===== config.mk =====
export PLATFORM = ihp-sg13g2
export DESIGN_NAME = branch_ctrl_flat
export DESIGN_NICKNAME = d
export VERILOG_FILES = /design/src/rtl/branch_ctrl_pkg.sv /design/src/rtl/branch_ctrl_if.sv /design/src/rtl/branch_ctrl_ras.sv /design/src/rtl/branch_ctrl.sv /design/src/flat_wrapper.sv
export SDC_FILE = /design/constraint.sdc
export NUM_CORES = 1
export LEC_CHECK = 0
export ABC_AREA = 1
export BUFFER_PORTS_ARGS = -buffer_cell sg13g2_buf_2
export CAP_MARGIN = 20
export CORE_MARGIN = 30
export CORE_UTILIZATION = 45
export DETAILED_ROUTE_END_ITERATION = 10
export PLACE_DENSITY_LB_ADDON = 0.25
export SYNTH_ARGS = -nofsm -noshare
export SYNTH_HDL_FRONTEND = slang
export SYNTH_SLANG_ARGS = --single-unit

===== constraint.sdc =====
create_clock -name Clk -period 2.36 [get_ports Clk]
set_input_delay 0.118 -clock Clk [delete_from_list [all_inputs] [get_ports Clk]]
set_output_delay 0.118 -clock Clk [all_outputs]
set_load 0.1 [all_outputs]

===== src/rtl/branch_ctrl_pkg.sv =====
// Shared ISA definitions for the branch controller: widths, op codes, FSM states
// and the relative-offset sign extension helper.
package isa_pkg;

  localparam int PC_W      = 10;
  localparam int LUT_AW    = 5;
  localparam int RAS_DEPTH = 4;

  typedef enum logic [2:0] {
    OP_NONE = 3'd0,
    OP_BEQZ = 3'd1,
    OP_BNEZ = 3'd2,
    OP_JMP  = 3'd3,
    OP_CALL = 3'd4,
    OP_RET  = 3'd5,
    OP_HALT = 3'd6,
    OP_RSVD = 3'd7
  } branch_op_e;

  typedef enum logic [1:0] {
    ST_IDLE = 2'd0,
    ST_RUN  = 2'd1,
    ST_HALT = 2'd2
  } fsm_state_e;

  // Sign-extend the relative offset field to a full PC-width target.
  function automatic logic [PC_W-1:0] sext_off(input logic [LUT_AW-1:0] off);
    return {{(PC_W-LUT_AW){off[LUT_AW-1]}}, off};
  endfunction

endpackage


===== src/rtl/branch_ctrl_if.sv =====
// Decode-side, PC-side and LUT-init signals of the branch controller.
// master = decode/PC/init environment, slave = branch_ctrl.
interface branch_ctrl_if;
  import isa_pkg::*;

  logic              Start;
  logic [2:0]        BranchOp;
  logic [LUT_AW-1:0] Operand;
  logic              Zero;
  logic [PC_W-1:0]   ProgCtr;
  logic              LutWe;
  logic [LUT_AW-1:0] LutWAddr;
  logic [PC_W-1:0]   LutWData;
  logic              Jump;
  logic              BranchAbsOrRel;
  logic [PC_W-1:0]   Target;
  logic              Done;
  logic              RasErr;

  modport master (
    output Start, BranchOp, Operand, Zero, ProgCtr, LutWe, LutWAddr, LutWData,
    input  Jump, BranchAbsOrRel, Target, Done, RasErr
  );

  modport slave (
    input  Start, BranchOp, Operand, Zero, ProgCtr, LutWe, LutWAddr, LutWData,
    output Jump, BranchAbsOrRel, Target, Done, RasErr
  );

endinterface


===== src/rtl/branch_ctrl_ras.sv =====
// Return-address stack: LIFO of DEPTH entries, pointer counts 0..DEPTH.
// Push is ignored when full and pop when empty; the caller flags those errors.
module ret_addr_stack #(
  parameter int DEPTH = 4,
  parameter int W     = 10
) (
  input  logic         Clk,
  input  logic         Reset,
  input  logic         push,
  input  logic         pop,
  input  logic [W-1:0] din,
  output logic [W-1:0] top,
  output logic         full,
  output logic         empty
);

  localparam int AW = $clog2(DEPTH);
  localparam int PW = $clog2(DEPTH + 1);

  logic [W-1:0]  mem [DEPTH];
  logic [PW-1:0] ptr;
  logic [PW-1:0] ptr_m1;

  assign full   = (ptr == PW'(DEPTH));
  assign empty  = (ptr == '0);
  assign ptr_m1 = ptr - PW'(1);
  assign top    = empty ? '0 : mem[ptr_m1[AW-1:0]];

  // Stack pointer: emptied by reset, moves on a legal push or pop.
  always_ff @(posedge Clk) begin
    // NOTE: sequential state uses non-blocking assignment so every register samples pre-edge values.
    if (Reset) begin
      ptr <= '0;
    end else if (push && !full) begin
      ptr <= ptr + PW'(1);
    end else if (pop && !empty) begin
      ptr <= ptr_m1;
    end
  end

  // Entry storage: written on a legal push.
  always_ff @(posedge Clk) begin
    // NOTE: storage is deliberately not reset; the pointer alone decides which entries are valid.
    if (push && !full) begin
      mem[ptr[AW-1:0]] <= din;
    end
  end

endmodule


===== src/rtl/branch_ctrl.sv =====
// Branch controller: decodes branch ops into Jump/BranchAbsOrRel/Target for the
// PC register, owns the absolute-target LUT, the return stack and the
// IDLE/RUN/HALT sequencer.
module branch_ctrl
  import isa_pkg::*;
(
  input logic          Clk,
  input logic          Reset,
  branch_ctrl_if.slave bus
);

  fsm_state_e      state_q, state_d;
  branch_op_e      op;
  logic [PC_W-1:0] lut [2**LUT_AW];
  logic [PC_W-1:0] lut_rd;
  logic [PC_W-1:0] stk_top;
  logic [PC_W-1:0] ret_addr;
  logic            stk_full, stk_empty;
  logic            push, pop, err_set;
  logic            jump, rel;
  logic [PC_W-1:0] target;
  logic            done_q, ras_err_q;

  assign op       = branch_op_e'(bus.BranchOp);
  assign lut_rd   = lut[bus.Operand];
  assign ret_addr = bus.ProgCtr + PC_W'(1);

  ret_addr_stack #(
    .DEPTH (RAS_DEPTH),
    .W     (PC_W)
  ) u_ras (
    .Clk   (Clk),
    .Reset (Reset),
    .push  (push),
    .pop   (pop),
    .din   (ret_addr),
    .top   (stk_top),
    .full  (stk_full),
    .empty (stk_empty)
  );

  // Absolute-target LUT: write lands on the edge, so a same-cycle read sees old data.
  always_ff @(posedge Clk) begin
    if (bus.LutWe) begin
      lut[bus.LutWAddr] <= bus.LutWData;
    end
  end

  // Next state, zero-latency decode outputs and stack commands.
  always_comb begin
    // NOTE: every output gets a default first so no path through the case leaves a latch.
    state_d = state_q;
    jump    = 1'b0;
    rel     = 1'b0;
    target  = '0;
    push    = 1'b0;
    pop     = 1'b0;
    err_set = 1'b0;
    if (!Reset) begin
      unique case (state_q)
        ST_IDLE: begin
          if (!bus.Start) state_d = ST_RUN;
        end
        ST_RUN: begin
          if (bus.Start) begin
            state_d = ST_IDLE;
          end else begin
            unique case (op)
              OP_BEQZ: begin
                jump   = bus.Zero;
                rel    = 1'b1;
                target = sext_off(bus.Operand);
              end
              OP_BNEZ: begin
                jump   = ~bus.Zero;
                rel    = 1'b1;
                target = sext_off(bus.Operand);
              end
              OP_JMP: begin
                jump   = 1'b1;
                target = lut_rd;
              end
              OP_CALL: begin
                jump   = 1'b1;
                target = lut_rd;
                if (stk_full) err_set = 1'b1;
                else          push    = 1'b1;
              end
              OP_RET: begin
                jump   = 1'b1;
                target = stk_top;
                if (stk_empty) err_set = 1'b1;
                else           pop     = 1'b1;
              end
              OP_HALT: begin
                jump    = 1'b1;
                rel     = 1'b1;
                state_d = ST_HALT;
              end
              default: ;
            endcase
          end
        end
        ST_HALT: begin
          jump = 1'b1;
          rel  = 1'b1;
          if (bus.Start) state_d = ST_IDLE;
        end
        default: state_d = ST_IDLE;
      endcase
    end
  end

  // State register plus registered Done and sticky RasErr.
  always_ff @(posedge Clk) begin
    if (Reset) begin
      state_q   <= ST_IDLE;
      done_q    <= 1'b0;
      ras_err_q <= 1'b0;
    end else begin
      state_q <= state_d;
      done_q  <= (state_d == ST_HALT);
      if (err_set) ras_err_q <= 1'b1;
    end
  end

  assign bus.Jump           = jump;
  assign bus.BranchAbsOrRel = rel;
  assign bus.Target         = target;
  assign bus.Done           = done_q;
  assign bus.RasErr         = ras_err_q;

endmodule


===== src/flat_wrapper.sv =====
// flat-port wrapper written by rule: the top's interface ports become plain ports
module branch_ctrl_flat import isa_pkg::*;
  (Clk, Reset, bus_Start, bus_BranchOp, bus_Operand, bus_Zero, bus_ProgCtr, bus_LutWe, bus_LutWAddr, bus_LutWData, bus_Jump, bus_BranchAbsOrRel, bus_Target, bus_Done, bus_RasErr);
  branch_ctrl_if bus_i ();
  input logic Clk;
  input logic Reset;
  input wire logic [$bits(bus_i.Start)-1:0] bus_Start;
  input wire logic [$bits(bus_i.BranchOp)-1:0] bus_BranchOp;
  input wire logic [$bits(bus_i.Operand)-1:0] bus_Operand;
  input wire logic [$bits(bus_i.Zero)-1:0] bus_Zero;
  input wire logic [$bits(bus_i.ProgCtr)-1:0] bus_ProgCtr;
  input wire logic [$bits(bus_i.LutWe)-1:0] bus_LutWe;
  input wire logic [$bits(bus_i.LutWAddr)-1:0] bus_LutWAddr;
  input wire logic [$bits(bus_i.LutWData)-1:0] bus_LutWData;
  output wire logic [$bits(bus_i.Jump)-1:0] bus_Jump;
  output wire logic [$bits(bus_i.BranchAbsOrRel)-1:0] bus_BranchAbsOrRel;
  output wire logic [$bits(bus_i.Target)-1:0] bus_Target;
  output wire logic [$bits(bus_i.Done)-1:0] bus_Done;
  output wire logic [$bits(bus_i.RasErr)-1:0] bus_RasErr;
  assign bus_i.Start = bus_Start;
  assign bus_i.BranchOp = bus_BranchOp;
  assign bus_i.Operand = bus_Operand;
  assign bus_i.Zero = bus_Zero;
  assign bus_i.ProgCtr = bus_ProgCtr;
  assign bus_i.LutWe = bus_LutWe;
  assign bus_i.LutWAddr = bus_LutWAddr;
  assign bus_i.LutWData = bus_LutWData;
  assign bus_Jump = bus_i.Jump;
  assign bus_BranchAbsOrRel = bus_i.BranchAbsOrRel;
  assign bus_Target = bus_i.Target;
  assign bus_Done = bus_i.Done;
  assign bus_RasErr = bus_i.RasErr;
  branch_ctrl u_core (.Clk(Clk), .Reset(Reset), .bus(bus_i));
endmodule

# Word level (Yosys, flattened, before mapping)
# Memory sizes are Yosys's and may differ from the RTL's.
# Index checks and enable logic that the tools add are counted.
dict set report classes {
  eq_ne 10
  n_reduce_logical 11
  n_mux 41
  n_addsub 3
  n_bitwise 1
}
# op n
set op_table {}
lappend op_table {{$mux 10} 4}
lappend op_table {{$pmux 10 s3} 1}
lappend op_table {{$mux 1} 24}
lappend op_table {{$eq 3x3->1 const B} 4}
lappend op_table {{$add 10x1->10 const B} 1}
lappend op_table {{$mux 2} 5}
lappend op_table {{$eq 3x2->1 const B} 2}
lappend op_table {{$mux 3} 2}
lappend op_table {{$pmux 1 s2} 3}
lappend op_table {{$pmux 2 s3} 1}
lappend op_table {{$eq 2x2->1 const B} 2}
lappend op_table {{$reduce_or 2->1} 2}
lappend op_table {{$reduce_or 4->1} 1}
lappend op_table {{$add 3x1->3 const B} 1}
lappend op_table {{$eq 3x1->1 const B} 1}
lappend op_table {{$logic_not 3->1} 1}
lappend op_table {{$pmux 1 s3} 1}
lappend op_table {{$reduce_or 3->1} 1}
lappend op_table {{$sub 3x1->3 const B} 1}
lappend op_table {{$eq 2x1->1 const B} 1}
lappend op_table {{$logic_and 1x1->1} 2}
lappend op_table {{$logic_not 1->1} 2}
lappend op_table {{$logic_not 2->1} 1}
lappend op_table {{$reduce_bool 2->1} 1}
lappend op_table {{$not 1->1} 1}
dict set report totals {
  word_cells 72
  regBits 7
  output_inout_bits 14
  ram_bits 360
  mem_count 2
}
# name depth width rd rd_clocked_by_memory_dff wr line_no
set mem_list {}
lappend mem_list {u_core.lut 32 10 1 0 1 branch_ctrl.sv:14} ;# logic [PC_W-1:0] lut [2**LUT_AW];
lappend mem_list {u_core.u_ras.mem 4 10 1 0 1 branch_ctrl_ras.sv:20} ;# logic [W-1:0] mem [DEPTH];

# Depth between registers and ports, before layout
# Gate-level depths: netlist of run 1.
dict set report logic_depth {
  depth_word 9
  mapped_depth 13
}

# By module
# A second synthesis of run 1 with hierarchy kept.
dict set report hier_totals {
  hier_cells 2179
  area_unflattened_um2 34345.6
}
# mod cells_each n_inst seq_area_each_um2 area_each_um2
set modules_own_cells {}
lappend modules_own_cells {branch_ctrl 1968 1 15872.4 30831.9}
lappend modules_own_cells {ret_addr_stack 211 1 2106.5 3513.7}

# Worst setup path before layout of run 1
# No wires, ideal clock.
dict set report synth_path {
  path_type {in2out}
  from {input bus_Operand[0]}
  to {output bus_Target[3]}
  path_stages 11
  path_slack_ns 0.750
  arrival_time_ns 1.492
  cell_sequence {buf_4 inv_1 buf_4 buf_4 buf_4 nand3b_1 nand3_1 nand3_1 nand3_1 nand3_1 a21oi_1}
}
dict set report synth_between {
  elab_chain_len 5
}
# element line_no
set synth_lines {}
lappend synth_lines {{from (decl)} flat_wrapper.sv:9} ;# input wire logic [$bits(bus_i.Operand)-1:0] bus_Operand;
lappend synth_lines {{$mem_v2 32x10} n/a}
lappend synth_lines {{$pmux 10 s3} branch_ctrl.sv:68} ;# unique case (op)
lappend synth_lines {{$mux 10} branch_ctrl.sv:65} ;# if (bus.Start) begin
lappend synth_lines {{$mux 10} branch_ctrl.sv:60} ;# unique case (state_q)
lappend synth_lines {{$mux 10} branch_ctrl.sv:59} ;# if (!Reset) begin
lappend synth_lines {{to (decl)} flat_wrapper.sv:17} ;# output wire logic [$bits(bus_i.Target)-1:0] bus_Target;
# Every way passes these cells.

# Worst setup path in the final report of run 1
dict set report layout_path {
  from {input bus_Operand[1]}
  to {output bus_Target[2]}
}
# Same word-level chain as after synthesis.

==> impl_metrics.tcl, run 1 <==
set metrics [dict create \
    syn_area_mm2 0.0332 \
    grt_pass1_vias 15600 \
    drv_fanout 0 \
    clk_pin_slew_ns 0.03 \
    seqPwrFrac 0.607 \
    fmax_mhz 495 \
    hold_path_class "input pin to flop" \
    syn2layout_area_growth_pct 18.6 \
    ys_ff_latch 367 \
    period_share 0.856 \
    slew-limit-headroom 0.791 \
    die_h_um 332 \
    worst_pin_slew_ns 0.525 \
    die_x_um 332 \
    grt_antenna_before_repair 0 \
    taps 0 \
    dr.pass1.iters 5 \
    yosys_warnings 1 \
    fin_skew_ns 0.00558 \
    syn_avg_cell_area_um2 15.4 \
    synth_top_cells_by_count "nand2_1 (581), dfrbpq_1 (367), o21ai_1 (341)" \
    synth_cells 2157 \
    p_sw_frac 0.185 \
    status "complete, no violations" \
    crit_chain "buf_2 > inv_1 > buf_1 > buf_1 > nand3_1 > nand2_1 > nand2_1 > nand3_1 > nand3_1 > a21oi_1 > buf_16" \
    final_nets 2745 \
    post_cts.repair.setup_buffers 0 \
    place_inst 2646 \
    post-route-min-period_ns 2.02 \
    globalRouteOverflowTotal 0 \
    grt_usage 0.0831 \
    wl_metal4_um 2860 \
    grt_pass1_wl_um 109000 \
    worstSetupPathType "input pin to output port" \
    start_kind "input pin" \
    synth_area_leaders "dfrbpq_1 (54%), nand2_1 (13%), o21ai_1 (9.3%), nand3_1 (5.4%), nand2b_1 (2.7%)" \
    gp_congestion 0.505 \
    rrSetupSlack_ns 0.76 \
    p_leak_uw 2.29 \
    die_area_mm2 0.110 \
    report.final.slew_viol_count 0 \
    numCtsBuffers 55 \
    top_layer "Metal5" \
    slowest_stage "inv_1" \
    synthFlopType "dfrbpq_1" \
    fin_setup_tns_ns 0 \
    timing.hold.ws_ns 0.0500 \
    cpMostUsedCell "nand3_1" \
    p_int_uw 13600 \
    yosysTopAreaCellShare 0.542 \
    metal2_length_um 36200 \
    power_frac_clock 0.301 \
    crit_buf_inv 5 \
    yosys.area.top_type "dfrbpq_1" \
    crit_path_end_kind "output port" \
    crit_family "buffers and inverters" \
    via_per_inst 5.82 \
    layout-drive-gt1-share 0.0569 \
    wl_metal3_um 33100 \
    initial_core_util 0.456 \
    p_comb_frac 0.092 \
    crit_required_ns 2.24 \
    numClockSinks 367 \
    synth_seq_area_share 0.542 \
    wl_per_cell_um 26.6 \
    grt_setup_unrepaired "false" \
    drc 0 \
    cap_violations 0 \
    crit_fanout 8 \
    setup_viol 0 \
    final_cells 2708 \
    pin_count 52 \
    cpPeakStageDelay_ns 0.30 \
    clockBufferDepth 3 \
    yosys.cell_count.top_type "nand2_1" \
    cts_max_level 3 \
    p_switching_uw 3080 \
    cts-root-buf "buf_8" \
    synth_cell_types 29 \
    cellPowerDensity_mw_per_mm2 424 \
    ant_nets 0 \
    ir_worst_vdd_uv 12900 \
    portBuffers 51 \
    grt_start_max_net_pins 9 \
    core_area_mm2 0.0728 \
    drtIter0Drc 861 \
    n_antenna_cell 0 \
    hold_viol 0 \
    clk_latency_ns 0.34 \
    critPathArrivalTime_ns 1.90 \
    core.rowCount 71 \
    hpwlAfterDp_um 55100 \
    wl_um 72100 \
    num_vias 15800 \
    cts_tree "done" \
]
[worst register-to-register path, stage by stage, from the launching register on]
cell,delay (ns)
dfrbpq_1,0.21
nor3_2,0.12
inv_2,0.05
nor2_2,0.08
inv_2,0.08
nor2_2,0.11
inv_2,0.06
nor2_1,0.35
buf_1,0.26
nor2_1,0.06
a21oi_1,0.07
[final timing paths]
| kind | from | end | cells after the start |
|---|---|---|---|
| hold reg to reg | u_core.lut[22][9] | u_core.lut[22][9] | 2 |
| setup / recovery | bus_Operand[1] | bus_Target[2] | 11 |
| hold / removal | bus_LutWData[1] | u_core.lut[12][1] | 3 |
| setup reg to reg | u_core.state_q[1] | u_core.u_ras.mem[0][6] | 10 |
[cells in the final DEF, fill, tap and decap left out, types with 4 or more instances in the layout]
master / count
nor2_1: 95
nand3b_1: 37
buf_8: 10
buf_2: 58
inv_2: 7
nor2_2: 5
buf_1: 241
tiehi: 367
dlygate4sd3_1: 4
mux2_1: 20
xnor2_1: 5
a22oi_1: 20
nand2b_1: 100
a21oi_2: 4
o21ai_1: 341
nand2_1: 581
nand3_1: 198
dfrbpq_1: 367
buf_16: 58
nor3_1: 20
a21oi_1: 81
inv_1: 70
[cells by family (layout without fill, tap and decap cells)]
group | after synthesis | in the layout | share of synthesized area
other | 1 | 367 | 0.000219
multiplexers | 20 | 20 | 0.0109
flip-flops | 367 | 367 | 0.542
XOR/XNOR | 8 | 8 | 0.00350
AND/OR/NAND/NOR | 1048 | 1048 | 0.255
buffers and inverters | 267 | 452 | 0.0654
AO/OA/AOI/OAI | 446 | 446 | 0.124
[final cells by class]
| type | count | area (um^2) |
|---|---|---|
| sequential | 367 | 18000 |
| fill | 4062 | 33400 |
| multi-input combinational | 1522 | 13000 |
| clock buffer | 57 | 2390 |
| timing repair buffer | 316 | 2850 |
| tie | 367 | 2660 |
| clock inverter | 1 | 5.44 |
| inverter | 78 | 448 |
[what timing repair did]
item / in CTS / in global routing
hold buffers: 4 / 0
hold endpoints to repair: 9 / 0
endpoints found under the setup margin: 0 / 0
gates resized for setup: 0 / 0
[metrics by stage]
stage	cell area, um^2	setup WS, ns	power (uW)	util
CTS	39400	0.364	16700	0.541
detailed placement	36900	0.402	11700	0.507
global placement	36900	0.407	11600	0.507
global route	39400	0.198	17200	0.541
finish	39400	0.340	16700	0.541
floorplan	35900	0.750	11200	-
[power groups by stage]
stage	clock network (uW)	logic (uW)	registers, uW
floorplan	0	1130	10100
global placement	0	1450	10200
detailed placement	0	1490	10200
CTS	5080	1510	10100
global route	5290	1730	10200
finish	5040	1530	10100
[flip-flops by register name, summed over array words and instances (netlist names)]
| signal | flops |
|---|---|
| u_core.bus.Done | 1 |
| u_core.lut | 320 |
| u_core.u_ras.mem | 40 |
| u_core.u_ras.ptr | 3 |
| u_core.bus.RasErr | 1 |
| u_core.state_q | 2 |
[routing by layer]
metal / GRT usage / vias up
Metal5: 0 / -
Metal4: 0.000304 / 4
Metal3: 0.137 / 406
Metal2: 0.201 / 7244
Metal1: - / 8106
Note: power is estimated with default switching activity, not from simulation.
==> run 2, diff against run 1 <==
--- a/config.mk
+++ b/config.mk
@@ -8,7 +8,7 @@
 export ABC_AREA = 1
 export BUFFER_PORTS_ARGS = -buffer_cell sg13g2_buf_2
 export CAP_MARGIN = 20
-export CORE_MARGIN = 30
+export CORE_MARGIN = 35
 export CORE_UTILIZATION = 45
 export DETAILED_ROUTE_END_ITERATION = 10
 export PLACE_DENSITY_LB_ADDON = 0.25
==> run 2 against run 1 <==
  * Clock skew is 0.0017 ns higher
  * Clock power hardly changed
  * Critical path depth is 2 higher
  * Sequential power hardly changed
  * Hold slack better by 0.0075 ns
  * Power is 0.26% lower
  * Combinational power hardly changed
  * Wire length is 0.45% lower
  * Clock-buffer cell count stayed put
  * Global-route usage is 0.45 points lower
  * Die area is 6.1% higher
  * Critical endpoint is now bus_Target[6]
==> impl_metrics.tcl, run 2 (synthesis results as in run 1) <==
set metrics [dict create \
    core.rowCount 71 \
    crit_fanout 8 \
    clk_latency_ns 0.33 \
    fin_setup_tns_ns 0 \
    post-route-min-period_ns 2.11 \
    ff_latch_area_mm2 0.0180 \
    p_leak_uw 2.29 \
    critPathArrivalTime_ns 2.00 \
    via_per_inst 5.74 \
    drtIter0Drc 706 \
    cellPowerDensity_mw_per_mm2 424 \
    start_kind "input pin" \
    numClockSinks 367 \
    layout-drive-gt1-share 0.0602 \
    hpwlAfterDp_um 55700 \
    grt_antenna_before_repair 0 \
    regMostFlops "u_core.lut" \
    cts-root-buf "buf_8" \
    hold_path_class "input pin to flop" \
    wl_um 71800 \
    most-common-layout-cells "nand2_1 (581), dfrbpq_1 (367), tiehi (367), o21ai_1 (341), buf_1 (230)" \
    num_vias 15500 \
    crit_path_end_kind "output port" \
    die_area_mm2 0.117 \
    grt_start_max_net_pins 9 \
    fmax_mhz 473 \
    startpoint "bus_Operand[2]" \
    portBuffers 51 \
    hold_viol 0 \
    pin_count 52 \
    numCtsBuffers 55 \
    worst_pin_slew_ns 0.508 \
    wl_metal4_um 1930 \
    die_h_um 342 \
    grt_pass1_vias 15600 \
    worstSetupPathType "input pin to output port" \
    drv_fanout 0 \
    cts_tree "done" \
    clk_pin_slew_ns 0.02 \
    multiInputGateArea_mm2 0.0130 \
    ir_worst_vdd_uv 22400 \
    top_layer "Metal4" \
    cts_max_level 3 \
    wl_metal3_um 34000 \
    rrSetupSlack_ns 0.75 \
    r2r-start "u_core.state_q[1]" \
    n_antenna_cell 0 \
    power_uw 16700 \
    globalRouteOverflowTotal 0 \
    metal2_length_um 35900 \
    rr_worst_depth 10 \
    wl_per_cell_um 26.5 \
    fin_skew_ns 0.00725 \
    endpoint "bus_Target[6]" \
    taps 0 \
    grt_usage 0.0785 \
    slew-limit-headroom 0.798 \
    cap_violations 0 \
    ant_nets 0 \
    core_area_mm2 0.0728 \
    clockBufferDepth 3 \
    cts_resized 0 \
    fillerInstances 4102 \
    grt_setup_unrepaired "false" \
    final_common_cell "nand2_1" \
    initial_core_util 0.456 \
    syn2layout_area_growth_pct 18.4 \
    grt_pass1_wl_um 109000 \
    gp_congestion 0.493 \
    report.final.slew_viol_count 0 \
    crit_required_ns 2.24 \
    setup_viol 0 \
    final_nets 2743 \
    r2r_end "u_core.u_ras.mem[0][8]" \
    status "complete, no violations" \
    period_share 0.896 \
    die_x_um 342 \
    dr.pass1.iters 5 \
    largest_register_ffs 320 \
    drc 0 \
]
==> run 2: cell types whose count changed in the layout (fill, tap and decap cells not counted), sizes merged <==
cell  previous run  this run
buf            369       367
==> run 2: worst max-delay path: stages <==
cell and delay, ns:
buf_2 0.11, inv_1 0.26, buf_2 0.21, buf_1 0.19
nand2_1 0.08, nand3_1 0.07, nand2_1 0.10, nand2_1 0.07
nand3_1 0.20, nand3_1 0.08, nand3_1 0.13, a21oi_1 0.22
buf_16 0.15
==> run 2: how the worst min path moves through the flow <==
stage               slack [ns]  cells past startpoint                end             from
global placement          0.26                      2    u_core.bus.Done        bus_Start
CTS                       0.02                      3  u_core.lut[21][4]  bus_LutWData[4]
finish                    0.06                      3  u_core.lut[21][4]  bus_LutWData[4]
floorplan                 0.18                      1    u_core.bus.Done        bus_Start
global route              0.03                      3  u_core.state_q[0]  bus_BranchOp[0]
detailed placement        0.27                      2    u_core.bus.Done        bus_Start
==> run 2: final cells by class <==
| cell class | count | share of cell area |
|---|---|---|
| Timing Repair Buffer | 314 | 0.0708 |
| Tie cell | 367 | 0.0678 |
| Clock inverter | 1 | 0.000138 |
| Clock buffer | 57 | 0.0608 |
| Sequential cell | 367 | 0.457 |
| Multi-Input combinational cell | 1522 | 0.332 |
| Inverter | 78 | 0.0114 |
==> run 2: metal layers <==
layer	track usage	vias up
Metal1	-	8096
Metal2	0.182	7123
Metal3	0.135	315
Metal4	0.000894	0
Metal5	0	-
==> run 2: metrics by stage <==
stage	area, um^2	util	instances	setup WS, ns	hold slack (ns)
after floorplan	35900	-	2523	0.750	0.176
after global placement	36900	0.506	2644	0.292	0.264
after CTS	39300	0.540	2706	0.251	0.0250
after global routing	39300	0.540	2706	0.0691	0.0331
final	39300	0.540	2706	0.246	0.0575
after detailed placement	36900	0.506	2644	0.279	0.268
==> run 2: what timing repair did <==
item	CTS	global route
hold endpoints to repair	9	0
setup buffers	0	0
hold buffers	4	0
==> run 2: where the power goes <==
group | switching (uW) | internal (uW)
clock | 1790 | 3220
sequential | 350 | 9780
combinational | 903 | 624
total | 3040 | 13600
==> run 3, diff against run 2 <==
--- a/config.mk
+++ b/config.mk
@@ -9,7 +9,8 @@
 export BUFFER_PORTS_ARGS = -buffer_cell sg13g2_buf_2
 export CAP_MARGIN = 20
 export CORE_MARGIN = 35
-export CORE_UTILIZATION = 45
+export CORE_UTILIZATION = 42
+export CTS_BUF_LIST = sg13g2_buf_4 sg13g2_buf_8
 export DETAILED_ROUTE_END_ITERATION = 10
 export PLACE_DENSITY_LB_ADDON = 0.25
 export SYNTH_ARGS = -nofsm -noshare
==> run 3 against run 2 <==
  * Non-clock buffer count fell by 3
  * Hold slack got worse by 0.029 ns
  * Utilization fell by 4.6 points
  * Worst setup slack improved by 0.035 ns
  * Via count barely moved
  * Register-to-register slack barely moved
  * First-iteration DRC count fell by 6.8%
  * Sequential cell count did not move
  * Critical path depth fell by 4
  * Final cell count fell by 0.11%
  * Largest power group unchanged
==> impl_metrics.tcl, run 3 (synthesis results as in run 1) <==
set metrics [dict create \
    status "complete, no violations" \
    p_sw_frac 0.187 \
    p_switching_uw 2800 \
    ant_nets 0 \
    start_kind "flop" \
    slew-limit-headroom 0.688 \
    report.final.slew_viol_count 0 \
    clockBufferDepth 3 \
    crit_path_end_kind "output port" \
    fmax_mhz 481 \
    post_cts.repair.setup_buffers 0 \
    numClockSinks 367 \
    wl_metal4_um 1260 \
    numCtsBuffers 55 \
    p_int_uw 12200 \
    hold_path_class "input pin to flop" \
    critPathArrivalTime_ns 1.96 \
    grt_pass1_vias 15700 \
    grt_setup_unrepaired "false" \
    grt_usage 0.0747 \
    hpwlAfterDp_um 55400 \
    hold_viol 0 \
    cts_max_level 3 \
    clk_pin_slew_ns 0.04 \
    period_share 0.881 \
    power_uw 15000 \
    initial_core_util 0.428 \
    regMostFlops "u_core.lut" \
    final_nets 2740 \
    fin_setup_tns_ns 0 \
    crit_fanout 7 \
    die_h_um 351 \
    pin_count 52 \
    worst_pin_slew_ns 0.781 \
    worstSetupPathType "flop to output port" \
    wl_per_cell_um 26.4 \
    n_antenna_cell 0 \
    drv_fanout 0 \
    seqPwrFrac 0.676 \
    portBuffers 51 \
    grt_start_max_net_pins 9 \
    ir_worst_vdd_uv 27100 \
    grt_pass1_wl_um 108000 \
    die_area_mm2 0.123 \
    grt_antenna_before_repair 0 \
    core.rowCount 73 \
    gp_congestion 0.506 \
    die_x_um 351 \
    crit_required_ns 2.24 \
    final_util 0.494 \
    final_common_cell "nand2_1" \
    largest_register_ffs 320 \
    num_vias 15500 \
    post-route-min-period_ns 2.08 \
    cts-root-buf "buf_8" \
    via_per_inst 5.74 \
    cellPowerDensity_mw_per_mm2 391 \
    clk_latency_ns 0.31 \
    fin_skew_ns 0.00974 \
    p_comb_frac 0.102 \
    layout-drive-gt1-share 0.0540 \
    fillerInstances 4532 \
    wl_metal3_um 34800 \
    wl_um 71400 \
    top_layer "Metal5" \
    metal2_length_um 35300 \
    drtIter0Drc 658 \
    syn2layout_area_growth_pct 15.2 \
    cap_violations 0 \
    drc 0 \
    most-common-layout-cells "nand2_1 (581), dfrbpq_1 (367), tiehi (367), o21ai_1 (341), buf_1 (245)" \
    taps 0 \
    cts_tree "done" \
    dr.pass1.iters 5 \
    setup_viol 0 \
    power_frac_clock 0.223 \
    globalRouteOverflowTotal 0 \
    core_area_mm2 0.0775 \
    p_leak_uw 2.62 \
]
[run 3: path summary, 6_finish.rpt]
path | endpoint | from | cells past startpoint | slack, ns
setup / recovery | bus_Target[9] | u_core.u_ras.ptr[1] | 9 | 0.28
hold / removal | u_core.u_ras.mem[3][0] | bus_ProgCtr[0] | 2 | 0.03
setup reg to reg | u_core.u_ras.mem[0][6] | u_core.state_q[1] | 10 | 0.75
hold reg to reg | u_core.bus.RasErr | u_core.bus.RasErr | 2 | 0.29
[run 3: what timing repair did]
item,in CTS,in global routing
resized for setup,0,0
hold endpoints to repair,5,0
hold buffers,3,0
[run 3: per-layer routing]
layer / track usage / up-vias
Metal4: 0.000410 / 4
Metal3: 0.132 / 259
Metal1: - / 8100
Metal5: 0 / -
Metal2: 0.169 / 7164
[run 3: worst max-delay path: stages, from the launching register on]
cell      delay (ns)
dfrbpq_1        0.21
nor2_2          0.09
buf_1           0.19
inv_1           0.10
o21ai_1         0.33
buf_1           0.22
a21oi_1         0.10
nor2_1          0.10
a21oi_1         0.17
buf_16          0.13
[run 3: area by class of cell]
cell class | count | area [um^2] | area share
Clock buffer | 57 | 1340 | 0.0351
Clock inverter | 1 | 5.44 | 0.000142
Inverter | 78 | 448 | 0.0117
Multi-Input combinational cell | 1522 | 13000 | 0.341
Sequential cell | 367 | 18000 | 0.470
Tie cell | 367 | 2660 | 0.0696
Timing Repair Buffer | 311 | 2780 | 0.0726
[run 3: power by group through the flow]
stage / sequential, uW / clock, uW / combinational (uW)
detailed placement: 10200 / 0 / 1490
CTS: 10100 / 3370 / 1500
floorplan: 10100 / 0 / 1130
global placement: 10200 / 0 / 1450
global route: 10200 / 3580 / 1730
finish: 10100 / 3330 / 1520
[run 3: metrics by stage]
stage	hold WS (ns)	std cells	setup WS, ns	cell area, um^2
after global placement	0.260	2642	0.289	36900
final	0.0281	2703	0.281	38300
after floorplan	0.176	2523	0.750	35900
after global routing	0.0128	2703	0.00731	38300
after CTS	0.00894	2703	0.209	38300
after detailed placement	0.266	2642	0.327	36900
